===== config.mk =====
export PLATFORM = asap7
export DESIGN_NAME = fb_swap_ctrl
export DESIGN_NICKNAME = d
export VERILOG_FILES = /design/src/rtl/fb_swap_ctrl.sv
export SDC_FILE = /design/constraint.sdc
export NUM_CORES = 1
export LEC_CHECK = 0
export ABC_AREA = 1
export BUFFER_PORTS_ARGS = -buffer_cell BUFx2_ASAP7_75t_R
export CAP_MARGIN = 25
export CORE_MARGIN = 0.75
export CORE_UTILIZATION = 58
export CORNER = BC
export DETAILED_ROUTE_END_ITERATION = 10
export HOLD_SLACK_MARGIN = 8.0
export PLACE_DENSITY_LB_ADDON = 0.12
export SYNTH_ARGS = -nofsm -noshare
export SYNTH_HDL_FRONTEND = slang
export SYNTH_SLANG_ARGS = --single-unit

===== constraint.sdc =====
# times in ps, capacitances in fF
create_clock -name aclk -period 260 [get_ports aclk]
set_input_delay 78 -clock aclk [delete_from_list [all_inputs] [get_ports aclk]]
set_output_delay 78 -clock aclk [all_outputs]
set_load 2 [all_outputs]

===== src/rtl/fb_swap_ctrl.sv =====
// Double-buffer swap controller: hands the finished frame to the display,
// waits for the swap/swapped handshake, then flips the render target.
module fb_swap_ctrl #(
  parameter logic [31:0] FB_ADDR_0      = 32'h01E00000,
  parameter logic [31:0] FB_ADDR_1      = 32'h01F2C000,
  parameter int unsigned TIMEOUT_CYCLES = 1048576
) (
  input  logic        aclk,
  input  logic        resetn,
  input  logic        commit_valid,
  output logic        commit_ready,
  output logic [31:0] renderAddr,
  output logic        renderEnable,
  output logic        swap,
  output logic [31:0] fbAddr,
  input  logic        swapped,
  output logic [15:0] frameCount,
  output logic        swapError
);

  localparam int CNT_W = $clog2(TIMEOUT_CYCLES);
  localparam logic [CNT_W-1:0] CNT_LAST = CNT_W'(TIMEOUT_CYCLES - 1);

  typedef enum logic [1:0] {IDLE, REQ, REL} state_t;

  state_t           state_reg;
  logic [CNT_W-1:0] timer_reg;
  logic [31:0]      prev_addr_reg;
  logic             timer_done;
  logic [31:0]      flipped_addr;

  assign timer_done   = (timer_reg == CNT_LAST);
  assign flipped_addr = (renderAddr == FB_ADDR_0) ? FB_ADDR_1 : FB_ADDR_0;
  assign commit_ready = (state_reg == IDLE) && swapped;

  always_ff @(posedge aclk or negedge resetn) begin
    if (!resetn) begin
      state_reg     <= IDLE;
      timer_reg     <= '0;
      prev_addr_reg <= FB_ADDR_0;
      swap          <= 1'b0;
      fbAddr        <= FB_ADDR_0;
      renderAddr    <= FB_ADDR_1;
      renderEnable  <= 1'b1;
      frameCount    <= 16'd0;
      swapError     <= 1'b0;
    end else begin
      case (state_reg)
        IDLE: begin
          if (commit_valid && commit_ready) begin
            fbAddr       <= renderAddr;
            swap         <= 1'b1;
            renderEnable <= 1'b0;
            timer_reg    <= '0;
            state_reg    <= REQ;
          end
        end
        REQ: begin
          if (!swapped) begin
            // Display has latched fbAddr; it is now the displayed buffer.
            swap          <= 1'b0;
            prev_addr_reg <= fbAddr;
            timer_reg     <= '0;
            state_reg     <= REL;
          end else if (timer_done) begin
            swap         <= 1'b0;
            swapError    <= 1'b1;
            renderEnable <= 1'b1;
            fbAddr       <= prev_addr_reg;
            timer_reg    <= '0;
            state_reg    <= IDLE;
          end else begin
            timer_reg <= timer_reg + 1'b1;
          end
        end
        REL: begin
          // A stuck release still completes the flip: the display already owns the new buffer.
          if (swapped || timer_done) begin
            if (!swapped) swapError <= 1'b1;
            renderAddr   <= flipped_addr;
            frameCount   <= frameCount + 16'd1;
            renderEnable <= 1'b1;
            timer_reg    <= '0;
            state_reg    <= IDLE;
          end else begin
            timer_reg <= timer_reg + 1'b1;
          end
        end
        default: begin
          timer_reg <= '0;
          state_reg <= IDLE;
        end
      endcase
    end
  end

endmodule


==> out/metrics.csv, run 1 <==
stage,metric,value,unit
synth,synth_seq_area_share,47.7,%
timing,fin_tns_setup,0,ps
route,totalWireLength,1360,um
critical_path,critPathLaunch,state_reg[1],
floorplanning,io_pins,88,
power_and_ir_drop,p_per_area,19100,nW/um2
timing,period_share,96.7,%
route,m3WireLength,676,um
final_layout,drive_above_1_share,23.1,%
grt,grt_pass1_vias,5090,
timing,hold_violations,0,
cts,cts_root_buf,BUFx4,
synth,synth.avg_cell_area,0.143,um2
timing,setup_violations,0,
power_and_ir_drop,power_leakage,43.8,nW
grt,grtUsageTotal,9.63,%
route,drtAntennaViolNets,0,
final_layout,layout.cells.non_filler,849,
final_layout,multi_input_area,35.7,um2
final_layout,antenna_cells,0,
critical_path,critical_path_required,182,ps
critical_path,crit_fanout,10,
cts,cts_tree,built,
synth,synthesis.area,84.3,um2
critical_path,r2r-start,timer_reg[4],
timing,finClkSkew,4.05,ps
cts,cts.repair.resized,0,
synth,synthTopCellsByCount,"NAND2x1 (115), DFFASRHQNx1 (106), INVx1 (83), BUFx2 (45)",
route,routed_via_density,6.30,
place,routabilityCongestion,0.535,
final_layout,post-route-cell-area,96.2,um2
power_and_ir_drop,irDropWorstVdd,5800,uV
synth,yosysTopAreaCellShare,47.7,%
floorplanning,start_util,58.9,%
synth,synth_seq_cells,106,
route,num_vias,5351,
critical_path,path_class,reg -> out,
route,drtPass1Iterations,2,
hold_path,hp-class,reg -> reg,
synth,synthTopCellsByArea,"DFFASRHQNx1 (48%), NAND2x1 (12%), INVx1 (4.3%)",
timing,rsz0062_at_grt,no,
timing,max_freq,3980,MHz
place,dp.cells,833,
floorplanning,die_w,13.6,um
floorplanning,fp.dieH,13.6,um
cts,cts_buffers,9,
synth,synth_top_flop_cell,DFFASRHQNx1,
floorplanning,core,143,um2
timing,final.min_clock_period,251,ps
floorplanning,std_cell_rows,44,
final_layout,register_area,40.2,um2
hold_path,min-delay-start,swapError,
synth,async_flop_share,100,%
synth,synth.distinct_cells,32,
cts,clkSinkCount,106,
final_layout,area_delta_synth_final,14.2,%
cts,clockBufferDepth,2,
outcome,status,"finished, final reports clean",
route,wl_per_cell,1.60,um
grt,grt_overflow,0,
final_layout,fillers,778,
critical_path,startpoint_type,flop,
synth,synth.most_common_cell,NAND2x1,
place,dp_hpwl,985,um
place,io_buffers,59,
route,drt_iter0_drc,55,
synth,syn_inst,591,
route,m2Wirelength,514,um
route,drc,0,
final_layout,nNetsFinal,760,
grt,grt_max_degree,35,
cts,htree_num_levels,3,
floorplanning,die_area,184,um2
route,wl_m4,130,um
timing,worst_pin_slew,143,ps
final_layout,final_util,67.2,%
cts,postCtsSetupBuffers,0,
power_and_ir_drop,p_total,1.84,mW
synth,yosysWarnings,1,
timing,slew_violations,0,
cts,clk_pin_slew,22,ps
grt,grt_pass1_wl,2280,um
timing,slew_headroom,55.4,%
synth,yosysTopAreaCell,DFFASRHQNx1,
critical_path,cp.arrival,173,ps
flow_run,cap_violations,0,
place,placed_area,94.5,um2
cts,insertion_delay,50,ps
critical_path,end_kind,output pin,
cts,hold_buffers,0,
[cell families (layout without fill, tap and decap cells)]
| family | Yosys count | after routing | synth area share (%) |
|---|---|---|---|
| AOI/OAI and AO/OA | 94 | 94 | 12.4 |
| xor gates and xnor gates | 19 | 19 | 3.62 |
| buffers and inverters | 144 | 182 | 9.93 |
| DFF | 106 | 106 | 47.7 |
| other | 2 | 134 | 0.104 |
| and+or+nand+nor | 226 | 226 | 26.3 |
[layout make-up]
cell class	instances	area share, %
flip-flops and latches	106	41.8
multi-input cells	339	37.1
repair buffers	78	6.50
tie cells	134	6.09
inverters	88	4.11
well taps	88	2.67
clock buffers	13	1.47
clock inverters	3	0.288
[report_power, final]
group	total [mW]	leakage (nW)	switching (mW)	internal, mW
clock	0.339	1.29	0.203	0.136
combinational	0.690	31.0	0.382	0.308
sequential	0.812	11.5	0.122	0.690
total	1.84	43.8	0.707	1.13
[per-layer routing]
metal  up-vias  global-route usage, %  share of wire (%)
M1        2010                      -                  -
M2        3025                   22.9                 38
M3         268                   18.7                 50
M4          48                   3.41                9.6
M5           0                   2.49                2.9
M6           0                      0                  0
M7           -                      0                  0
[path summary, 6_finish.rpt]
kind | endpoint | cells past startpoint | slack [ps]
hold / removal | swapError | 1 | 38
min in group asynchronous | prev_addr_reg[5] | 1 | 45
setup / recovery | commit_ready | 3 | 9
max in group asynchronous | timer_reg[13] | 2 | 138
setup reg to reg | fbAddr[18] | 9 | 26
hold reg to reg | swapError | 1 | 38
[cell usage in the layout (no fill, tap or decap), drive strengths merged]
master / n
AO21: 11
OAI21: 30
XNOR2: 2
OR2: 1
XOR2: 17
AOI21: 15
OAI22: 6
AND3: 19
NOR2: 33
OA211: 1
TIEHI: 110
NOR3: 9
NAND2: 126
AND4: 1
NAND3: 5
BUF: 91
INV: 91
DFFASRHQN: 106
OA21: 30
TIELO: 24
AO22: 1
AND2: 8
OR4: 24
[metrics by stage]
step	hold WS (ps)	worst slack, ps
finish	38.0	8.54
global route	40.0	1.46
CTS	38.2	8.19
detailed placement	38.1	28.2
global placement	37.4	30.7
floorplan	35.8	33.2
[worst max-delay path, stage by stage, from the launching register on]
cell	delay (ps)
DFFASRHQNx1	70
NAND2x1	25
NOR2x1	11
BUFx2	17
(Power assumes the default switching activity.)
==> inputs of run 2 (changes only) <==
GPL_TIMING_DRIVEN = 0   (was not set)
PLACE_DENSITY = 0.82   (was not set)
PLACE_DENSITY_LB_ADDON = not set   (was 0.12)
TNS_END_PERCENT = 10   (was not set)
==> out/metrics.csv, run 2 (synthesis gave the netlist of run 1 again) <==
stage,metric,value,unit
critical_path,critPathMaxStageDelay,44,ps
floorplanning,core,143,um2
final_layout,final_cell_mix,"NAND2x1 (115), TIEHIx1 (110), DFFASRHQNx1 (106)",
grt,grt_pass1_vias,5177,
timing,fin_hold_ws,39.9,ps
grt,grt_pass1_wl,2350,um
critical_path,crit_fanout,10,
critical_path,end_kind,output pin,
final_layout,post-route-cell-area,99.1,um2
place,place_ws,17.0,ps
route,drt_iter0_drc,134,
route,totalWireLength,1410,um
grt,grtUsageTotal,9.99,%
power_and_ir_drop,power_leakage,46.8,nW
timing,slew_headroom,64.7,%
floorplanning,fp.dieH,13.6,um
final_layout,antenna_cells,0,
floorplanning,io_pins,88,
place,dp_hpwl,1080,um
route,routed_via_density,6.21,
critical_path,r2r-start,timer_reg[4],
outcome,status,"finished, final reports clean",
critical_path,cp.arrival,158,ps
cts,cts_buffers,9,
final_layout,area_delta_synth_final,17.6,%
floorplanning,die_w,13.6,um
final_layout,layout_commonest_cell,NAND2x1,
timing,finClkSkew,3.47,ps
power_and_ir_drop,irDropWorstVdd,5050,uV
grt,grt_max_degree,42,
final_layout,final_util,69.3,%
timing,rsz0062_at_grt,no,
cts,clkSinkCount,106,
critical_path,endpoint,commit_ready,
timing,fin_tns_setup,0,ps
timing,slew_violations,0,
timing,period_share,90.7,%
place,routabilityCongestion,0.567,
timing,final.min_clock_period,236,ps
place,placed_area,97.5,um2
critical_path,critPathTopFamily,flip-flops,
timing,max_freq,4240,MHz
critical_path,rrSetupSlack,34,ps
cts,clk_pin_slew,22,ps
hold_path,hp-class,reg -> reg,
timing,hold_violations,0,
critical_path,path_class,reg -> out,
final_layout,nNetsFinal,798,
cts,cts.repair.resized,0,
critical_path,reg2reg_to,fbAddr[24],
route,drc,0,
critical_path,cp.buffers_inverters,2,
route,wl_per_cell,1.59,um
final_layout,register_area,40.2,um2
critical_path,critPathLaunch,state_reg[1],
critical_path,critical_path_required,182,ps
cts,hold_buffers,0,
critical_path,cp.depth,4,
grt,grt_overflow,0,
critical_path,path_cells,BUFx4f > NAND2x1 > NOR2x1 > BUFx2,
route,drtAntennaViolNets,0,
timing,setup_violations,0,
critical_path,rr_worst_depth,9,
critical_path,cpMaxStageDelayCell,DFFASRHQNx1,
floorplanning,die_area,184,um2
final_layout,fillers,773,
floorplanning,std_cell_rows,44,
timing,finalWorstSetupSlack,24.3,ps
timing,worst_pin_slew,113,ps
flow_run,cap_violations,0,
cts,postCtsSetupBuffers,0,
floorplanning,start_util,58.9,%
cts,insertion_delay,49,ps
final_layout,multi_input_area,35.6,um2
route,num_vias,5506,
cts,htree_num_levels,3,
power_and_ir_drop,p_per_area,18900,nW/um2
final_layout,drive_above_1_share,26.6,%
cts,cts_root_buf,BUFx4,
route,drtPass1Iterations,4,
critical_path,startpoint_type,flop,
cts,clockBufferDepth,2,
place,io_buffers,58,
cts,cts_tree,built,
-- run 2: cell count changes in the layout (fill, tap and decap cells not counted) --
cell     previous run  this run
BUFx3              14         6
BUFx4f              0         4
INVx4               0         1
BUFx8               2         1
BUFx2              61       104
BUFx6f              5         1
INVx5               2         1
BUFx12              0         1
NAND2x1           114       115
BUFx16f             0         2
NAND2x2            12        11
-- run 2: report_power, final --
part	switching, mW	internal (mW)	total, mW
sequential	0.110	0.690	0.801
combinational	0.403	0.329	0.732
clock	0.199	0.139	0.338
total	0.712	1.16	1.87
-- run 2: worst min path at each step --
stage,from,endpoint,slack (ps),cells past startpoint
2_1_floorplan,swapError,swapError,36,1
3_3_place_gp,swapError,swapError,37,1
3_5_place_dp,timer_reg[19],timer_reg[19],40,1
4_1_cts,swapError,swapError,40,1
5_1_grt,resetn,fbAddr[4],40,1
6_report,swapError,swapError,40,1
-- run 2: routing by layer --
layer  GRT usage, %  vias up  routed length, um
M3             20.1      327                709
M4             2.17       70                116
M2             22.9     3024                513
M5             4.02        0                 68
M1                -     2085                  -
M6                0        0                  0
M7                0        -                  0
-- run 2: area by class of cell --
cell class | instances | area share, %
multi-input combinational | 339 | 35.9
inverter | 88 | 3.99
tie | 134 | 5.91
buffer | 56 | 4.46
tap | 88 | 2.59
clock buffer | 12 | 1.41
sequential | 106 | 40.5
clock inverter | 3 | 0.265
timing repair buffer | 60 | 4.91
-- run 2: through the flow --
stage / total power, mW / instances
after detailed placement: 1.55 / 871
after CTS: 1.88 / 886
after global placement: 1.53 / 869
after floorplan: 1.40 / 723
final: 1.87 / 886
after global routing: 1.93 / 886
==> inputs of run 3 (changes only) <==
ABC_CLOCK_PERIOD_IN_PS = 260   (was not set)
BUFFER_PORTS_ARGS = -buffer_cell BUFx4_ASAP7_75t_R   (was -buffer_cell BUFx2_ASAP7_75t_R)
RECOVER_POWER = 25   (was not set)
==> out/metrics.csv, run 3 (synthesis gave the netlist of run 1 again) <==
stage,metric,value,unit
outcome,status,"finished, violations left",
outcome,violations,"max-capacitance violations, max-slew violations",
critical_path,critPathLaunch,resetn,
route,drtPass1Iterations,4,
place,placed_area,98.5,um2
grt,grt_max_degree,107,
grt,grt-busiest-layer,M2,
timing,rsz0062_at_grt,no,
route,totalWireLength,1420,um
timing,slew_headroom,-35.7,%
grt,grt_pass1_wl,2370,um
critical_path,r2r-start,timer_reg[4],
final_layout,drive_above_1_share,26.4,%
critical_path,path_cells,BUFx2,
critical_path,critPathMaxStageDelay,97,ps
cts,clk_pin_slew,21,ps
route,drt_iter0_drc,133,
timing,finClkSkew,4.31,ps
flow_run,cap_violations,1,
critical_path,cp.buffers_inverters,1,
cts,postCtsSetupBuffers,0,
critical_path,path_class,in -> async,
place,dp.cells,869,
hold_path,hp-class,reg -> reg,
power_and_ir_drop,power_leakage,48.1,nW
final_layout,layout.cells.non_filler,884,
critical_path,rr_worst_depth,9,
critical_path,critical_path_required,264,ps
final_layout,area_delta_synth_final,18.7,%
critical_path,endpoint,prev_addr_reg[21],
cts,cts_root_buf,BUFx4,
cts,cts.repair.resized,0,
place,io_buffers,58,
timing,period_share,99.1,%
critical_path,startpoint_type,primary input,
grt,grt_overflow,0,
critical_path,cp.depth,1,
route,drtAntennaViolNets,0,
cts,clkSinkCount,106,
final_layout,post-route-cell-area,100,um2
cts,insertion_delay,50,ps
cts,cts_buffers,9,
timing,worst_pin_slew,434,ps
critical_path,end_kind,asynchronous set/reset pin,
final_layout,antenna_cells,0,
grt,grt_use_m4,2.35,%
final_layout,nNetsFinal,796,
grt,grt_pass1_vias,5222,
final_layout,layout_commonest_cell,NAND2x1,
floorplanning,die_w,13.6,um
floorplanning,std_cell_rows,44,
route,wl_per_cell,1.61,um
place,routabilityCongestion,0.563,
grt,grtUsagem3,20.4,%
cts,cts_tree,built,
floorplanning,die_area,184,um2
timing,max_freq,3880,MHz
critical_path,rrSetupSlack,33,ps
cts,htree_num_levels,3,
floorplanning,io_pins,88,
floorplanning,start_util,58.9,%
critical_path,crit_fanout,106,
final_layout,final_cell_mix,"NAND2x1 (115), TIEHIx1 (110), DFFASRHQNx1 (106)",
timing,fin_tns_setup,0,ps
route,routed_via_density,6.17,
critical_path,cp.arrival,262,ps
final_layout,fillers,751,
critical_path,cpMaxStageDelayCell,BUFx2,
route,drc,0,
timing,setup_violations,0,
floorplanning,core,143,um2
place,dp_hpwl,1060,um
grt,grtUsageTotal,10.1,%
critical_path,reg2reg_to,fbAddr[24],
critical_path,critPathTopFamily,buffers and inverters,
grt,gr-usage-m2,22.6,%
timing,fin_hold_ws,38.2,ps
power_and_ir_drop,irDropWorstVdd,4800,uV
power_and_ir_drop,p_per_area,18900,nW/um2
cts,hold_buffers,0,
timing,final.min_clock_period,258,ps
timing,hold_violations,0,
route,num_vias,5450,
floorplanning,fp.dieH,13.6,um
timing,slew_violations,107,
cts,clockBufferDepth,2,
==> run 3: area by class of cell <==
cell class                 count  area (um2)  area share (%)
buffer                        56        4.42            4.42
inverter                      88        3.95            3.95
clock buffer                  13        1.37            1.37
tie                          134        5.86            5.86
sequential                   106        40.2            40.2
tap                           88        2.57            2.57
timing repair buffer          58        5.89            5.89
multi-input combinational    339        35.6            35.6
clock inverter                 2       0.146           0.146
==> run 3: stage by stage <==
stage / utilization (%) / power, mW / setup WS (ps)
6_report: 69.9 / 1.89 / 2.25
3_3_place_gp: 68.9 / 1.57 / 19.5
2_1_floorplan: - / 1.40 / 33.2
3_5_place_dp: 68.9 / 1.58 / 18.1
4_1_cts: 69.9 / 1.90 / 19.9
5_1_grt: 69.9 / 1.96 / 15.1
==> run 3: metal layers <==
layer,routed length [um],vias up
M1,-,2081
M2,521,2983
M3,720,311
M4,112,75
M5,67,0
M6,0,0
M7,0,-
==> run 3: how the worst min path moves through the flow <==
stage               slack [ps]  depth (start not counted)        end      start
floorplan                   36                          1  swapError  swapError
global route                40                          1  swapError  swapError
CTS                         39                          1  swapError  swapError
detailed placement          39                          1  swapError  swapError
global placement            37                          1  swapError  swapError
finish                      38                          1  swapError  swapError
==> run 3: report_power, final <==
| part | internal, mW | leakage [nW] | total, mW | switching (mW) |
|---|---|---|---|---|
| registers | 0.694 | 11.5 | 0.804 | 0.111 |
| clock network | 0.128 | 1.14 | 0.320 | 0.192 |
| logic | 0.364 | 35.5 | 0.767 | 0.403 |
